==> config.mk <==
export PLATFORM = ihp-sg13g2
export DESIGN_NAME = rlc_filter
export DESIGN_NICKNAME = d
export VERILOG_FILES = /design/src/rtl/rlc_filter_pkg.sv /design/src/rtl/rlc_fxp_mul_rescale.sv /design/src/rtl/rlc_filter.sv
export SDC_FILE = /design/constraint.sdc
export NUM_CORES = 1
export LEC_CHECK = 0
export BUFFER_PORTS_ARGS = -buffer_cell sg13g2_buf_2
export CORE_MARGIN = 30
export CORE_UTILIZATION = 30
export DETAILED_ROUTE_END_ITERATION = 16
export PLACE_DENSITY = 0.44
export SLEW_MARGIN = 10
export SYNTH_ARGS = -nofsm -noshare
export SYNTH_HDL_FRONTEND = slang
export SYNTH_SLANG_ARGS = --single-unit
==> constraint.sdc <==
create_clock -name clk -period 38.9 [get_ports clk]
set_clock_uncertainty 0.1 [all_clocks]
set_input_delay 0 -clock clk [delete_from_list [all_inputs] [get_ports clk]]
set_output_delay 0 -clock clk [all_outputs]
set_load 0.03 [all_outputs]
==> src/rtl/rlc_filter_pkg.sv <==
// Shared formats, coefficient quantisation and rounding helpers for rlc_filter.
// Saturation is enabled by defining RLC_FILTER_SAT_EN; otherwise results wrap.
package rlc_filter_pkg;

  localparam int V_IN_WIDTH_DEF     = 18;
  localparam int V_IN_EXPONENT_DEF  = -16;
  localparam int V_OUT_WIDTH_DEF    = 18;
  localparam int V_OUT_EXPONENT_DEF = -13;
  localparam int I_WIDTH_DEF        = 32;
  localparam int I_EXPONENT_DEF     = -28;
  localparam int VC_WIDTH_DEF       = 32;
  localparam int VC_EXPONENT_DEF    = -24;
  localparam int COEF_FRAC          = 20;

  // Intermediate width: wide enough that no product or sum overflows before the final fit.
  localparam int WIDE_W = 96;
  typedef logic signed [WIDE_W-1:0] wide_t;

`ifdef RLC_FILTER_SAT_EN
  localparam bit SAT_EN = 1'b1;
`else
  localparam bit SAT_EN = 1'b0;
`endif

  // Quantise a real coefficient to COEF_FRAC fractional bits (cast rounds half away from zero).
  function automatic longint real_to_coef(input real v);
    return longint'(v * (2.0 ** COEF_FRAC));
  endfunction

  // shift = destination exponent - source exponent; positive shifts right with symmetric rounding.
  function automatic wide_t rescale_round(input wide_t x, input int shift);
    wide_t mag;
    if (shift <= 0) return x <<< (-shift);
    mag = x[WIDE_W-1] ? -x : x;
    mag = (mag + (wide_t'(1) <<< (shift - 1))) >>> shift;
    return x[WIDE_W-1] ? -mag : mag;
  endfunction

  function automatic wide_t sat_to(input wide_t x, input int w);
    wide_t hi, lo;
    hi = (wide_t'(1) <<< (w - 1)) - wide_t'(1);
    lo = -(wide_t'(1) <<< (w - 1));
    if (x > hi) return hi;
    if (x < lo) return lo;
    return x;
  endfunction

  // Fit a wide value into w bits: clamp when saturation is built in, else leave for truncation.
  function automatic wide_t fit(input wide_t x, input int w);
    return SAT_EN ? sat_to(x, w) : x;
  endfunction

endpackage

==> src/rtl/rlc_fxp_mul_rescale.sv <==
// Signed multiply by a constant fixed-point coefficient, rescaled to OUT_EXP with
// round-half-away-from-zero; clamps to OUT_WIDTH when RLC_FILTER_SAT_EN is defined.
module rlc_fxp_mul_rescale
  import rlc_filter_pkg::*;
#(
  parameter int     IN_WIDTH  = 32,
  parameter int     IN_EXP    = -28,
  parameter longint COEF      = 0,
  parameter int     OUT_WIDTH = 32,
  parameter int     OUT_EXP   = -28
) (
  input  logic signed [IN_WIDTH-1:0]  a,
  output logic signed [OUT_WIDTH-1:0] y
);

  localparam int SHIFT = OUT_EXP - IN_EXP + COEF_FRAC;

  always_comb begin
    y = OUT_WIDTH'(fit(rescale_round(wide_t'(a) * wide_t'(COEF), SHIFT), OUT_WIDTH));
  end

endmodule

==> src/rtl/rlc_filter.sv <==
// Discrete-time series-R/L, shunt-C low-pass plant; one semi-implicit Euler step per clk.
// Define RLC_FILTER_SAT_EN to saturate i, vc and v_out instead of wrapping.
module rlc_filter
  import rlc_filter_pkg::*;
#(
  parameter int  V_IN_WIDTH     = V_IN_WIDTH_DEF,
  parameter int  V_IN_EXPONENT  = V_IN_EXPONENT_DEF,
  parameter int  V_OUT_WIDTH    = V_OUT_WIDTH_DEF,
  parameter int  V_OUT_EXPONENT = V_OUT_EXPONENT_DEF,
  parameter int  I_WIDTH        = I_WIDTH_DEF,
  parameter int  I_EXPONENT     = I_EXPONENT_DEF,
  parameter int  VC_WIDTH       = VC_WIDTH_DEF,
  parameter int  VC_EXPONENT    = VC_EXPONENT_DEF,
  parameter real DT             = 1.0e-8,
  parameter real R_OHM          = 20.0,
  parameter real L_H            = 1.0e-6,
  parameter real C_F            = 1.0e-9
) (
  input  logic                          clk,
  input  logic                          rst,
  input  logic signed [V_IN_WIDTH-1:0]  v_in,
  output logic signed [V_OUT_WIDTH-1:0] v_out
);

  localparam longint KI = real_to_coef(DT / L_H);
  localparam longint KV = real_to_coef(DT / C_F);
  localparam longint KR = real_to_coef(R_OHM);

  // Voltage sums are formed on the finest of the input/state grids.
  localparam int GRID_EXP =
    (I_EXPONENT < VC_EXPONENT)
      ? ((I_EXPONENT < V_IN_EXPONENT) ? I_EXPONENT : V_IN_EXPONENT)
      : ((VC_EXPONENT < V_IN_EXPONENT) ? VC_EXPONENT : V_IN_EXPONENT);

  logic signed [I_WIDTH-1:0]     i_q, i_next;
  logic signed [VC_WIDTH-1:0]    vc_q, vc_next;
  logic signed [V_OUT_WIDTH-1:0] v_out_next;
  wide_t                         kr_i, ki_d, kv_i, diff;

  rlc_fxp_mul_rescale #(
    .IN_WIDTH (I_WIDTH),
    .IN_EXP   (I_EXPONENT),
    .COEF     (KR),
    .OUT_WIDTH(WIDE_W),
    .OUT_EXP  (GRID_EXP)
  ) u_kr (
    .a(i_q),
    .y(kr_i)
  );

  rlc_fxp_mul_rescale #(
    .IN_WIDTH (WIDE_W),
    .IN_EXP   (GRID_EXP),
    .COEF     (KI),
    .OUT_WIDTH(WIDE_W),
    .OUT_EXP  (I_EXPONENT)
  ) u_ki (
    .a(diff),
    .y(ki_d)
  );

  // Semi-implicit: the capacitor update uses the freshly computed current.
  rlc_fxp_mul_rescale #(
    .IN_WIDTH (I_WIDTH),
    .IN_EXP   (I_EXPONENT),
    .COEF     (KV),
    .OUT_WIDTH(WIDE_W),
    .OUT_EXP  (VC_EXPONENT)
  ) u_kv (
    .a(i_next),
    .y(kv_i)
  );

  always_comb begin
    diff = rescale_round(wide_t'(v_in), GRID_EXP - V_IN_EXPONENT)
         - kr_i
         - rescale_round(wide_t'(vc_q), GRID_EXP - VC_EXPONENT);
  end

  always_comb begin
    i_next = I_WIDTH'(fit(wide_t'(i_q) + ki_d, I_WIDTH));
  end

  always_comb begin
    vc_next    = VC_WIDTH'(fit(wide_t'(vc_q) + kv_i, VC_WIDTH));
    v_out_next = V_OUT_WIDTH'(fit(rescale_round(wide_t'(vc_next), V_OUT_EXPONENT - VC_EXPONENT),
                                  V_OUT_WIDTH));
  end

  always_ff @(posedge clk or posedge rst) begin
    if (rst) begin
      i_q   <= '0;
      vc_q  <= '0;
      v_out <= '0;
    end else begin
      i_q   <= i_next;
      vc_q  <= vc_next;
      v_out <= v_out_next;
    end
  end

endmodule

==> ihp-sg13g2_excerpts/config.mk <==
# Some lines of ihp-sg13g2/config.mk
# The design's config.mk overrides what is set with ?=.
export DONT_USE_CELLS += \
sg13g2_lgcp_1 \
sg13g2_sighold \
sg13g2_slgcp_1 \
sg13g2_dfrbp_2
export IO_PLACER_V ?= Metal2
export IO_PLACER_H ?= Metal3
export MIN_ROUTING_LAYER    ?= Metal2
export MAX_ROUTING_LAYER    ?= Metal5
==> ihp-sg13g2_excerpts/tech.lef <==
# Some lines of ihp-sg13g2/lef/sg13g2_tech.lef
LAYER Metal1
  TYPE ROUTING ;
  DIRECTION HORIZONTAL ;
  PITCH 0.42 ;
  WIDTH 0.16 ;
END Metal1
LAYER Metal2
  TYPE ROUTING ;
  DIRECTION VERTICAL ;
  PITCH 0.48 ;
  WIDTH 0.20 ;
END Metal2
LAYER Metal3
  TYPE ROUTING ;
  DIRECTION HORIZONTAL ;
  PITCH 0.42 ;
  WIDTH 0.20 ;
END Metal3
LAYER Metal4
  TYPE ROUTING ;
  DIRECTION VERTICAL ;
  PITCH 0.48 ;
  WIDTH 0.20 ;
END Metal4
LAYER Metal5
  TYPE ROUTING ;
  DIRECTION HORIZONTAL ;
  PITCH 0.42 ;
  WIDTH 0.20 ;
END Metal5
# Some lines of ihp-sg13g2/lef/sg13g2_stdcell.lef
SITE CoreSite
  CLASS CORE ;
  SIZE 0.48 BY 3.78 ;
END CoreSite
==> ihp-sg13g2_excerpts/setRC.tcl <==
# Some lines of ihp-sg13g2/setRC.tcl
# Resistance in kohm and capacitance in pF, per um of wire. Final timing uses extracted values instead.
set_layer_rc -layer Metal2 -resistance 2.53519E-03 -capacitance 1.69121E-04
set_layer_rc -layer Metal3 -resistance 1.54329E-03 -capacitance 1.82832E-04
set_layer_rc -layer Metal4 -resistance 6.31424E-04 -capacitance 1.66454E-04
set_layer_rc -layer Metal5 -resistance 6.84051E-04 -capacitance 8.57431E-05
set_wire_rc -signal -resistance 2.07259E-03 -capacitance 1.73072E-04
set_wire_rc -clock -resistance 2.48603E-03 -capacitance 1.44812E-04
==> ihp-sg13g2_excerpts/cells.lib <==
/* An excerpt, not the whole library; the values are those that the flow read. It holds, for a
   selection of cell families, the type with the most instances after synthesis (run 1). Some cells
   of the worst setup path after synthesis (run 1) are included. Some of that path's arcs have their
   delay table, in full. Everything else is left out. */
/* ihp-sg13g2/lib/sg13g2_stdcell_typ_1p20V_25C.lib */
library (sg13g2_stdcell_typ_1p20V_25C) {
  delay_model : table_lookup;
  capacitive_load_unit (1,pf);
  leakage_power_unit : "1pW";
  time_unit : "1ns";
  voltage_unit : "1V";
  nom_temperature : 25;
  nom_voltage : 1.2;
  operating_conditions (sg13g2_stdcell_typ_1p20V_25C) {
    process : 1;
    temperature : 25;
    voltage : 1.2;
  }
  lu_table_template (TIMING_DELAY_7x7ds1) {
    variable_1 : input_net_transition;
    variable_2 : total_output_net_capacitance;
  }
  cell (sg13g2_a21oi_1) {
    area : 9.072;
    pin (Y) {
      direction : "output";
      function : "!((A1*A2)+B1)";
      max_capacitance : 0.3;
      timing () {
        related_pin : "A2";
        timing_sense : negative_unate;
        timing_type : combinational;
        cell_rise (TIMING_DELAY_7x7ds1) {
          index_1 ("0.0186, 0.0966, 0.174, 0.3294, 0.6408, 1.263, 2.5074");
          index_2 ("0.001, 0.0234, 0.039, 0.0648, 0.108, 0.18, 0.3");
          values ( \
            "0.0549455, 0.186451, 0.276798, 0.42621, 0.675843, 1.09195, 1.7847", \
            "0.0831245, 0.219637, 0.310125, 0.459486, 0.709508, 1.12567, 1.81979", \
            "0.100136, 0.247476, 0.338835, 0.488364, 0.738427, 1.15533, 1.84734", \
            "0.12236, 0.296557, 0.393826, 0.546295, 0.796906, 1.21322, 1.90683", \
            "0.149599, 0.375366, 0.487611, 0.654506, 0.914106, 1.33362, 2.02739", \
            "0.180584, 0.486707, 0.627909, 0.826543, 1.11728, 1.56075, 2.26428", \
            "0.221985, 0.635455, 0.826465, 1.08257, 1.43728, 1.94731, 2.70578" \
          );
        }
      }
    }
    pin (A1) {
      direction : "input";
      capacitance : 0.00301392;
      rise_capacitance : 0.00298592;
      fall_capacitance : 0.00304192;
    }
    pin (A2) {
      direction : "input";
      capacitance : 0.00304949;
      rise_capacitance : 0.00309582;
      fall_capacitance : 0.00300316;
    }
    pin (B1) {
      direction : "input";
      capacitance : 0.00287829;
      rise_capacitance : 0.0029488;
      fall_capacitance : 0.00280779;
    }
  }
  cell (sg13g2_buf_1) {
    area : 7.2576;
    cell_leakage_power : 110.317;
    pin (X) {
      direction : "output";
      function : "A";
      max_capacitance : 0.3;
    }
    pin (A) {
      direction : "input";
      capacitance : 0.00226339;
      rise_capacitance : 0.00229273;
      fall_capacitance : 0.00223405;
    }
  }
  cell (sg13g2_nand2_1) {
    area : 7.2576;
    cell_leakage_power : 81.2456;
    pin (Y) {
      direction : "output";
      function : "!(A*B)";
      max_capacitance : 0.3;
    }
    pin (A) {
      direction : "input";
      capacitance : 0.00288593;
      rise_capacitance : 0.00292764;
      fall_capacitance : 0.00284422;
    }
    pin (B) {
      direction : "input";
      capacitance : 0.00297812;
      rise_capacitance : 0.00309603;
      fall_capacitance : 0.0028602;
    }
  }
  cell (sg13g2_nor2_1) {
    area : 7.2576;
    cell_leakage_power : 82.9235;
    pin (Y) {
      direction : "output";
      function : "!(A+B)";
      max_capacitance : 0.3;
    }
    pin (A) {
      direction : "input";
      capacitance : 0.00304068;
      rise_capacitance : 0.00301218;
      fall_capacitance : 0.00306918;
    }
    pin (B) {
      direction : "input";
      capacitance : 0.00291906;
      rise_capacitance : 0.00299277;
      fall_capacitance : 0.00284534;
    }
  }
  cell (sg13g2_nor3_2) {
    area : 16.3296;
    pin (Y) {
      direction : "output";
      function : "!(A+B+C)";
      max_capacitance : 0.6;
      timing () {
        related_pin : "A";
        timing_sense : negative_unate;
        timing_type : combinational;
        cell_rise (TIMING_DELAY_7x7ds1) {
          index_1 ("0.0186, 0.0966, 0.174, 0.3294, 0.6408, 1.263, 2.5074");
          index_2 ("0.001, 0.0468, 0.078, 0.1296, 0.216, 0.36, 0.6");
          values ( \
            "0.0698204, 0.274513, 0.411829, 0.638429, 1.01783, 1.65016, 2.70379", \
            "0.0948904, 0.301871, 0.439684, 0.66699, 1.04692, 1.67923, 2.73304", \
            "0.109775, 0.323608, 0.461461, 0.688967, 1.06903, 1.70201, 2.75691", \
            "0.128533, 0.362803, 0.502901, 0.731004, 1.11134, 1.74478, 2.79978", \
            "0.149125, 0.428172, 0.57874, 0.814054, 1.19694, 1.83053, 2.88534", \
            "0.168562, 0.527175, 0.698296, 0.957682, 1.35908, 2.00138, 3.05584", \
            "0.199321, 0.666973, 0.881741, 1.18385, 1.63132, 2.31513, 3.39595" \
          );
        }
      }
    }
    pin (A) {
      direction : "input";
      capacitance : 0.00575969;
      rise_capacitance : 0.00569391;
      fall_capacitance : 0.00582547;
    }
    pin (B) {
      direction : "input";
      capacitance : 0.0057518;
      rise_capacitance : 0.00575015;
      fall_capacitance : 0.00575344;
    }
    pin (C) {
      direction : "input";
      capacitance : 0.00557185;
      rise_capacitance : 0.00574315;
      fall_capacitance : 0.00540054;
    }
  }
  cell (sg13g2_o21ai_1) {
    area : 9.072;
    cell_leakage_power : 126.64;
    pin (Y) {
      direction : "output";
      function : "!((A1+A2)*B1)";
      max_capacitance : 0.3;
      timing () {
        related_pin : "A1";
        timing_sense : negative_unate;
        timing_type : combinational;
        cell_rise (TIMING_DELAY_7x7ds1) {
          index_1 ("0.0186, 0.0966, 0.174, 0.3294, 0.6408, 1.263, 2.5074");
          index_2 ("0.001, 0.0234, 0.039, 0.0648, 0.108, 0.18, 0.3");
          values ( \
            "0.0668415, 0.223627, 0.330984, 0.508018, 0.804765, 1.29807, 2.12143", \
            "0.0953483, 0.256032, 0.363672, 0.540956, 0.837477, 1.33134, 2.15476", \
            "0.113884, 0.283765, 0.391799, 0.569293, 0.86581, 1.36012, 2.18272", \
            "0.14018, 0.334521, 0.447091, 0.626565, 0.923634, 1.41808, 2.24234", \
            "0.177062, 0.419033, 0.545726, 0.737104, 1.04045, 1.5361, 2.35958", \
            "0.230108, 0.545586, 0.69841, 0.92049, 1.25197, 1.76604, 2.59242", \
            "0.311662, 0.729801, 0.929623, 1.20332, 1.59581, 2.17108, 3.04503" \
          );
        }
      }
    }
    pin (A1) {
      direction : "input";
      capacitance : 0.00337155;
      rise_capacitance : 0.00346418;
      fall_capacitance : 0.00327892;
    }
    pin (A2) {
      direction : "input";
      capacitance : 0.0033406;
      rise_capacitance : 0.00352754;
      fall_capacitance : 0.00315366;
    }
    pin (B1) {
      direction : "input";
      capacitance : 0.00320963;
      rise_capacitance : 0.00329962;
      fall_capacitance : 0.00311964;
    }
  }
  cell (sg13g2_xnor2_1) {
    area : 14.5152;
    cell_leakage_power : 194.767;
    pin (Y) {
      direction : "output";
      function : "!(A^B)";
      max_capacitance : 0.3;
    }
    pin (A) {
      direction : "input";
      capacitance : 0.00562179;
      rise_capacitance : 0.00565498;
      fall_capacitance : 0.0055886;
    }
    pin (B) {
      direction : "input";
      capacitance : 0.00508831;
      rise_capacitance : 0.00510961;
      fall_capacitance : 0.00506701;
    }
  }
}
; Word-level counts from Yosys, hierarchy flattened
; Index checks and enable logic that the tools add are counted.
[word_totals]
ff_bits = 82
in_bits = 20
out_inout_bits = 18
word_cells = 30
[op_classes]
n_addsub = 16
mul = 3
muxes = 8
[op_table]
columns = op, n
row1 = 96-bit two-way mux, 2
row2 = 96-bit by 21-bit adder with 96-bit output (second input constant), 1
row3 = 96-bit by 14-bit multiplier with 95-bit output (second input constant), 1
row4 = 76-bit negator with 96-bit output, 1
row5 = 96-bit negator, 1
row6 = 30-bit by 96-bit subtractor with 96-bit output, 1
row7 = 96-bit by 36-bit subtractor with 96-bit output, 1
row8 = 32-bit by 4-bit multiplier with 36-bit output (second input constant), 2
row9 = 32-bit adder, 2
row10 = 32-bit two-way mux, 2
row11 = 32-bit negator, 2
row12 = 56-bit by 25-bit adder with 56-bit output (second input constant), 1
row13 = 56-bit two-way mux, 1
row14 = 56-bit negator, 1
row15 = 52-bit by 21-bit adder with 52-bit output (second input constant), 1
row16 = 52-bit two-way mux, 1
row17 = 52-bit negator, 1
row18 = 29-bit by 12-bit adder with 29-bit output (second input constant), 1
row19 = 29-bit two-way mux, 1
row20 = 29-bit negator, 1
row21 = 18-bit two-way mux, 1
row22 = 18-bit negator, 1

; Depth between registers and ports, before layout
; Gate-level depths: netlist (run 1).
[logic_depth]
depth_word = 27
ltp_mapped = 127

; Hierarchy
; Synthesis (run 1) repeated with hierarchy kept, for this count alone.
[hier_totals]
hier_cells = 14674
area_unflattened_um2 = 153111.4
[modules_own_cells]
columns = mod, n_inst, cells_per_inst, area_per_inst_um2, seq_area_each_um2
row1 = rlc_fxp_mul_rescale at u_ki, 1, 9983, 104010.6, 0.0
row2 = rlc_filter, 1, 2854, 31005.6, 4017.1
row3 = rlc_fxp_mul_rescale at u_kv, 1, 1146, 11359.2, 0.0
row4 = rlc_fxp_mul_rescale at u_kr, 1, 691, 6736.1, 0.0

; Worst setup path after synthesis (run 1)
; No wires, ideal clock.
[synth_path]
path_type = reg-to-reg
from = reg i_q[5]
to = reg v_out[15]
setup_time_ps = 126
arrival_time_ps = 12299
setup_slack_ps = 26375
path_stages_with_launch = 116
n_path_buf = 39
path_cell_list = dfrbpq_1 buf_8 buf_4 or3_1 a21oi_1 a21o_1 buf_1 mux2_1 nor4_1 buf_4 xnor2_1 buf_4 o21ai_1 nand2_1 or4_1 buf_4 a22oi_1 buf_4 [80 not listed] o21ai_1 buf_4 a21oi_2 o21ai_1 a21oi_2 o21ai_1 xor2_1 nor4_2 buf_8 nor2b_1 buf_8 mux2_1 o21ai_1 nand3_1 buf_4 and3_1 nor3_2 xor2_1
[synth_via]
elab_chain_len = 27
[synth_lines]
columns = element, line_no
row1 = "start, declared", rlc_filter.sv:35  ; logic signed [I_WIDTH-1:0] i_q, i_next;
row2 = "start signal, assigned", rlc_filter.sv:96  ; i_q <= i_next;
row3 = 32-bit by 4-bit multiplier with 36-bit output, rlc_fxp_mul_rescale.sv:19  ; y = OUT_WIDTH'(fit(rescale_round(wide_t'(a) * wide_t'(COEF), SHIFT), OUT_WIDTH));
row4 = 96-bit negator, rlc_filter_pkg.sv:34  ; mag = x[WIDE_W-1] ? -x : x;
row5 = 96-bit two-way mux, rlc_filter_pkg.sv:34
row6 = 96-bit by 21-bit adder with 96-bit output, rlc_filter_pkg.sv:35  ; mag = (mag + (wide_t'(1) <<< (shift - 1))) >>> shift;
row7 = 76-bit negator with 96-bit output, rlc_filter_pkg.sv:36  ; return x[WIDE_W-1] ? -mag : mag;
row8 = 96-bit two-way mux, rlc_filter_pkg.sv:36
row9 = 30-bit by 96-bit subtractor with 96-bit output, rlc_filter.sv:76  ; - kr_i
row10 = 96-bit by 36-bit subtractor with 96-bit output, rlc_filter.sv:77  ; - rescale_round(wide_t'(vc_q), GRID_EXP - VC_EXPONENT);
row11 = [12 not listed], --
row12 = 32-bit two-way mux (*), rlc_filter_pkg.sv:36
row13 = 32-bit adder (*), rlc_filter.sv:85  ; vc_next = VC_WIDTH'(fit(wide_t'(vc_q) + kv_i, VC_WIDTH));
row14 = 29-bit negator, rlc_filter_pkg.sv:34
row15 = 29-bit two-way mux, rlc_filter_pkg.sv:34
row16 = 29-bit by 12-bit adder with 29-bit output, rlc_filter_pkg.sv:35
row17 = 18-bit negator, rlc_filter_pkg.sv:36
row18 = 18-bit two-way mux (*), rlc_filter_pkg.sv:36
row19 = via v_out_next[15], rlc_filter.sv:37  ; logic signed [V_OUT_WIDTH-1:0] v_out_next;
row20 = "end signal, assigned", rlc_filter.sv:98  ; v_out <= v_out_next;
row21 = "end, declared", rlc_filter.sv:22  ; output logic signed [V_OUT_WIDTH-1:0] v_out
; Mark *: on every way through the listed nets, which the timed path passes. The rest lies on a longest branch.

; Worst setup path in the final report (run 1)
[layout_path]
from = reg i_q[1]
to = reg v_out[15]
; Same word-level chain as after synthesis.

; The excerpt's cells in the synthesized netlist (run 1)
[synth_cells_by_type]
columns = lib_cell, n, area_um2
row1 = o21ai_1, 805, 7303.0
row2 = xnor2_1, 780, 11321.9
row3 = nand2_1, 740, 5370.6
row4 = nor2_1, 679, 4927.9
row5 = buf_1, 637, 4623.1
row6 = a21oi_1, 592, 5370.6
row7 = nor3_2, 20, 326.6
row8 = types not in the excerpt (37), 4350, 52701.1
row9 = total, 8603, 91944.8

; Slew, load and delay along the worst setup path after synthesis (run 1)
; No wires, ideal clock.
[synth_launch]
path_type = reg-to-reg
launch_clk_at_ns = 0.0000
[synth_arcs]
columns = lib_cell, arc, edges, in_slew_ns, load_pF, arc_delay_ns
row1 = dfrbpq_1, CLK -> Q, rise -> fall, 0.0000, 0.0084, 0.1635
row2 = buf_8, A -> X, fall -> fall, 0.0358, 0.0313, 0.0819
row3 = buf_4, A -> X, fall -> fall, 0.0278, 0.0325, 0.0888
row4 = or3_1, C -> X, fall -> fall, 0.0396, 0.0030, 0.1270
row5 = a21oi_1, A2 -> Y, fall -> rise, 0.0344, 0.0027, 0.0707
row6 = a21o_1, B1 -> X, rise -> rise, 0.0541, 0.0023, 0.0723
row7 = buf_1, A -> X, rise -> rise, 0.0263, 0.0142, 0.0916
row8 = mux2_1, S -> X, rise -> fall, 0.0671, 0.0030, 0.1652
row9 = nor4_1, C -> Y, fall -> rise, 0.0358, 0.0039, 0.1370
row10 = buf_4, A -> X, rise -> rise, 0.1288, 0.0335, 0.1521
row11 = xnor2_1, B -> Y, rise -> fall, 0.0539, 0.0036, 0.0648
row12 = buf_4, A -> X, fall -> fall, 0.0431, 0.0248, 0.0908
row13 = [92 not listed], --, --, --, --, --
row14 = xor2_1, B -> X, rise -> fall, 0.0920, 0.0166, 0.1410
row15 = nor4_2, B -> Y, fall -> rise, 0.1208, 0.0087, 0.1836
row16 = buf_8, A -> X, rise -> rise, 0.1408, 0.0331, 0.1207
row17 = nor2b_1, B_N -> Y, rise -> rise, 0.0353, 0.0087, 0.1243
row18 = buf_8, A -> X, rise -> rise, 0.0933, 0.0296, 0.1034
row19 = mux2_1, S -> X, rise -> fall, 0.0314, 0.0033, 0.1508
row20 = o21ai_1, A1 -> Y, fall -> rise, 0.0362, 0.0055, 0.1047
row21 = nand3_1, A -> Y, rise -> fall, 0.0913, 0.0036, 0.0844
row22 = buf_4, A -> X, fall -> fall, 0.0662, 0.0116, 0.0927
row23 = and3_1, A -> X, fall -> fall, 0.0257, 0.0058, 0.0758
row24 = nor3_2, A -> Y, fall -> rise, 0.0313, 0.0052, 0.0928
row25 = xor2_1, B -> X, rise -> rise, 0.0726, 0.0014, 0.0989
[synth_path_end]
arrival_time_ns = 12.2989
t_required_ns = 38.6738
setup_slack_ns = 26.3749

==> results of run 1 <==
## worst max-delay path: cells and delay by family, from the launching register on
family / cells / cell delay (ns)
AO/OA/AOI/OAI: 30 / 5.90
buffers and inverters: 6 / 1.09
flip-flops: 1 / 0.26
XOR/XNOR: 10 / 2.30
multiplexers: 2 / 0.55
AND/OR/NAND/NOR: 33 / 7.75
## kinds of logic after synthesis
group,Yosys count
multiplexers,173
flip-flops,82
buffers and inverters,1723
AO/OA/AOI/OAI,2113
XOR/XNOR,977
AND/OR/NAND/NOR,3535
## cells in the mapped netlist (all sizes together)
master / instances / area share (%)
nand3: 413 / 4.1
nand4: 147 / 1.7
or4: 37 / 0.58
nor3: 313 / 3.2
and2: 253 / 2.5
a21oi: 618 / 6.3
mux4: 1 / 0.041
dfrbpq: 82 / 4.4
buf: 1459 / 17
and3: 101 / 1.4
a22oi: 191 / 2.3
or3: 89 / 1.2
or2: 159 / 1.6
o21ai: 805 / 7.9
xnor2: 780 / 12
mux2: 172 / 3.4
a221oi: 227 / 3.6
nor2b: 87 / 0.87
nand2: 750 / 6.0
xor2: 197 / 3.1
nand2b: 226 / 2.2
a21o: 272 / 3.8
nor2: 690 / 5.5
and4: 83 / 1.3
nand3b: 67 / 0.93
nor4: 120 / 1.6
inv: 264 / 1.6
## metal layers
layer / share of wire [%] / global-route usage [%]
Metal2: 49 / 18.0
Metal3: 46 / 12.9
Metal4: 4.4 / 0.271
Metal5: 0.085 / 0
## final timing paths
kind	from	to	slack, ns	depth (start not counted)
worst max-delay path	i_q[1]	v_out[15]	20.80	81
worst min-delay path	rst	v_out[6]	0.04	2
worst max register to register	i_q[1]	v_out[15]	20.80	81
worst min register to register	vc_q[4]	vc_q[4]	0.22	1
max in group asynchronous	rst	i_q[21]	37.79	5
min in group clk	vc_q[4]	vc_q[4]	0.22	1
## stage by stage
| stage | area, µm² | cells | hold slack (ns) | util [%] |
|---|---|---|---|---|
| 4_1_cts | 81000 | 7651 | 0.0593 | 26.6 |
| 6_report | 81000 | 7655 | 0.0411 | 26.6 |
| 3_3_place_gp | 80200 | 7620 | 0.162 | 26.3 |
| 5_1_grt | 81000 | 7655 | 0.0775 | 26.6 |
| 2_1_floorplan | 92000 | 8603 | 0.115 | - |
| 3_5_place_dp | 80200 | 7620 | 0.159 | 26.3 |
## layout make-up
| class | count | area (µm²) | share of cell area, % |
|---|---|---|---|
| Inverter | 264 | 1470 | 1.81 |
| Clock buffer | 17 | 771 | 0.951 |
| Sequential cell | 82 | 4020 | 4.96 |
| Multi-Input combinational cell | 6798 | 71200 | 87.8 |
| Timing Repair Buffer | 476 | 3520 | 4.35 |
| Clock inverter | 14 | 76.2 | 0.0940 |
| Antenna cell | 4 | 21.8 | 0.0269 |
## flip-flops by register name, summed over array words and instances, names as in the netlist
| name | flops |
|---|---|
| i_q | 32 |
| v_out | 18 |
| vc_q | 32 |
==> key figures, run 1 <==
Drt
  • DR WL/cell: 30.6 µm
  • Post-route ant nets: 0
  • Vias per inst: roughly 7.1
  • 1st-iter DRT viols: 3185
  • DRC viols: 0
  • Drt total wl: 234000 µm
  • Wl on Metal2: 115000 µm
  • Vias: 54431
  • Pre-antenna DRT Iters: 5
  • Metal4 Wirelength: approximately 10000 µm
  • WL Metal3: around 110000 µm

STA
  • Slew Viols, Final: 0
  • TNS Setup: 0 ns
  • Final Cycle Share: between 40% and 50%
  • Max-fanout violation count: 1
  • Hold Fails Final Rpt: 0
  • RSZ-0062 raised after global routing: no
  • F_max: around 55 MHz
  • Worst setup margin: around 21 ns
  • Setup Viol. Count Final: 0
  • Slew Limit Headroom: 69.3%
  • Slew @ Worst Pin: 0.769 ns
  • Tmin final: 18.10 ns

GRT
  • Largest net degree at the start of global routing: 17
  • Gr ovfl total: 0
  • Global-route wire length before repair: 354000 µm
  • Tot GR Track Use: approximately 7.7%
  • Antenna violations before repair: 12
  • Vias in the first global route: ~52000

Setup path
  • Most used cell, CP: o21ai_1
  • Slowest CP cell: nor3_1
  • Crit end category: flop
  • Critical path arrival: 18.10 ns
  • WS Path Type: flop to flop
  • Critical Path Start Type: flop
  • Slowest stage delay, CP: 0.56 ns
  • Worst EP required: between 30 and 40 ns
  • Crit path max fanout: 8

Clocking
  • Clk sinks: 82
  • Num CTS Buffers: 17
  • Cts hold-fix bufs: 0
  • CTS tree: done
  • Root Driver: buf_16
  • Clock buffer depth: 2
  • Clock transition at the registers of the reported paths: 0.03 ns
  • Post-CTS Setup Bufs: 0
  • Resize count post-CTS: 0
  • Htree depth: 4
  • Clk Latency, worst-skew pair: 0.24 ns

Placed design
  • Routability Congestion: 0.482
  • Pre-CTS setup slack: 21.10 ns
  • DP HPWL: 199000 µm
  • I/O Buffers: 37

Logic synthesis
  • Simple-gate portion of the synthesized area: 34.7%
  • Syn_nets: between 8000 and 9000
  • Post-synthesis average cell area: 10.7 µm²
  • Synth Instances: 8603
  • Multiplexer share of the synthesized area: 3.44%
  • Yosys reg bits: 82
  • Largest family of logic cells by synthesized area: simple AND/OR/NAND/NOR gates
  • Yosys Warn Count: 1
  • Seq/Total Area, Yosys: 4.37%
  • Synth unique cells: 44
  • Post-Syn Area: 92000 µm²
  • Xor and xnor area share after synthesis: 15.4%
  • Compound-Gate Fraction of Synth Area: 23.8%

Min path
  • Worst hold-check path type: input pin to async pin

Finish
  • Net count, final: 7659
  • Area Growth Syn to Fin: -11.9%
  • Commonest non-fill, non-tap cell in the layout: o21ai_1
  • Fill cells: 21839
  • Commonest cells after routing, fill and taps aside: 805 x o21ai_1, 780 x xnor2_1, 740 x nand2_1
  • Proportion of layout cells with a drive suffix above 1: between 2 and 2.5%

Job
  • Max_cap viols: 0

Outcome
  • Outcome: finished, violations left
  • Violated checks: fanout limit

Floorplan
  • Initial Utilization: 30.1%
  • Die width: 614 µm
  • DIE AREA: about 380000 µm²
  • Core area: just over 300000 µm²
  • Chip Height: 614 µm
  • Row count: 146
  • Well tap count: 0
  • Io pins: 38
Power of run 1 is not shown: default switching activity piles up to over one toggle a cycle in this logic, so the estimate is an artifact.
==> run 2, diff against run 1 <==
==> constraint.sdc (replaced) <==
create_clock -name clk -period 18.1 [get_ports clk]
set_clock_uncertainty 0.1 [all_clocks]
set_input_delay 0 -clock clk [delete_from_list [all_inputs] [get_ports clk]]
set_output_delay 0 -clock clk [all_outputs]
set_load 0.03 [all_outputs]
==> run 2 against run 1 <==
The flow still finishes with violations (fanout limit). Clock-buffer cell count unchanged. Register-to-register slack worse by 19 ns. Final cell count up 0.86%.
==> key figures, run 2 (same netlist as run 1, synthesis figures left out) <==
Drt
  • DR WL/cell: 30.3 µm (-1.1%)
  • Vias: 54952 (+0.96%)
  • Post-route ant nets: 0 (unchanged)
  • Wl on Metal2: 114000 µm (-1.0%)
  • 1st-iter DRT viols: 3472 (+9.0%)
  • Pre-antenna DRT Iters: 7 (+2)
  • Drt total wl: 234000 µm (-0.29%)
  • DRC viols: 0 (unchanged)
  • WL Metal3: 108000 µm (-0.64%)
  • Metal4 Wirelength: 11300 µm (+8.7%)
  • Vias per inst: 7.12 (about the same)

Finish
  • Fin cells: 7721 (+0.86%)
  • Proportion of layout cells with a drive suffix above 1: 2.54% (+0.37 points)
  • Commonest cells after routing, fill and taps aside: 805 x o21ai_1, 780 x xnor2_1, 740 x nand2_1
  • Area Growth Syn to Fin: -11.1%
  • Register area: 4020 µm² (unchanged)
  • Antenna Cells: 0 (-4)
  • Biggest regs: i_q (32), vc_q (32), v_out (18)
  • Commonest non-fill, non-tap cell in the layout: o21ai_1
  • Multi-input logic area: 71200 µm² (about the same)
  • Net count, final: 7729 (+0.91%)
  • Fill cells: 21954 (+0.53%)

Clocking
  • Clk Latency, worst-skew pair: 0.23 ns (about the same)
  • Clock buffer depth: 2 (unchanged)
  • Clock transition at the registers of the reported paths: 0.03 ns (about the same)
  • Clk sinks: 82 (unchanged)
  • Root Driver: buf_16
  • Cts hold-fix bufs: 0 (unchanged)
  • CTS tree: done
  • Htree depth: 4 (unchanged)
  • Num CTS Buffers: 17 (unchanged)

Setup path
  • Worst EP required: 18.10 ns (-20.80 ns)
  • Crit end category: flop
  • Crit path max fanout: 8 (unchanged)
  • Slowest CP cell: a221oi_1
  • R2r worst-path depth: 89 (+9.9%)
  • Critical path arrival: 16.54 ns (-1.56 ns)
  • Crit Reg-Reg Startpoint: i_q[8]
  • Critical Path Start Type: flop
  • WS Path Type: flop to flop
  • Worst Setup SP: i_q[8]
  • Slowest stage delay, CP: 0.36 ns (-0.20 ns)

STA
  • TNS Setup: 0 ns (unchanged)
  • Tmin final: 16.54 ns (-1.56 ns)
  • RSZ-0062 raised after global routing: no
  • Slew Viols, Final: 0 (unchanged)
  • Setup Viol. Count Final: 0 (unchanged)
  • WHS: 0.110 ns (+0.0693 ns)
  • Slew Limit Headroom: 74.3% (+5.0 points)
  • Final Cycle Share: 91.4% (+45 points)
  • F_max: 60.4 MHz (+9.4%)
  • Max-fanout violation count: 1 (unchanged)
  • Slew @ Worst Pin: 0.643 ns (-0.126 ns)
  • Hold Fails Final Rpt: 0 (unchanged)

GRT
  • Vias in the first global route: 52331 (+0.34%)
  • Antenna violations before repair: 11 (-1)
  • Largest net degree at the start of global routing: 17 (unchanged)
  • Gr ovfl total: 0 (unchanged)
  • Global-route wire length before repair: 353000 µm (-0.37%)
  • Tot GR Track Use: 7.62% (-0.047 points)

Placed design
  • DP HPWL: 197000 µm (-0.63%)
  • Placed Instances: 7631 (+0.14%)
  • Routability Congestion: 0.477 (-1.1%)
  • I/O Buffers: 37 (unchanged)

Floorplan
  • Row count: 146 (unchanged)
  • Initial Utilization: 30.1% (unchanged)
  • Die width: 614 µm (unchanged)
  • DIE AREA: 377000 µm² (unchanged)
  • Core area: 305000 µm² (unchanged)
  • Chip Height: 614 µm (unchanged)
  • Well tap count: 0 (unchanged)
  • Io pins: 38 (unchanged)

Min path
  • Worst hold-check path type: input pin to async pin

Outcome
  • Violated checks: fanout limit
  • Outcome: finished, violations left

Job
  • Max_cap viols: 0 (unchanged)
==> run 2: critical path: cells and delay by family, from the launching register on <==
family                    cells  cell delay [ns]
xor gates and xnor gates      7             1.45
AOI/OAI and AO/OA            33             5.59
DFF                           1             0.25
buffers and inverters        14             2.54
and+or+nand+nor              31             5.56
muxes                         4             0.89
==> run 2: layout make-up <==
type                            count  share of cell area [%]
Clock buffer                       17                   0.944
Clock inverter                     14                  0.0933
Inverter                          264                    1.80
Multi-Input combinational cell   6798                    87.1
Sequential cell                    82                    4.92
Timing Repair Buffer              546                    5.10
==> run 2: path summary, 6_finish.rpt <==
check	endpoint	slack (ns)
min in group clk	vc_q[4]	0.23
max in group asynchronous	i_q[30]	16.95
max reg2reg	v_out[15]	1.56
max	v_out[15]	1.56
min	vc_q[7]	0.11
min reg2reg	vc_q[4]	0.23
==> run 2: stage by stage <==
stage | worst slack (ns) | util, % | area, µm²
detailed placement | 0.716 | 26.3 | 80300
floorplan | 5.57 | - | 92000
global route | 0.0972 | 26.8 | 81700
CTS | 0.643 | 26.6 | 81100
global placement | 0.930 | 26.3 | 80300
finish | 1.56 | 26.8 | 81700
==> run 2: routing by layer <==
layer	GRT usage, %	part of all wire, %
Metal2	18.0	49
Metal3	12.8	46
Metal4	0.151	4.8
Metal5	0.0382	0.21
==> run 2: timing repair <==
action                     4_1_cts  5_1_grt
setup endpoints to repair        0       13
resized for setup                0        5
setup buffers                    0       59
Power of run 2 is left out for the same reason.
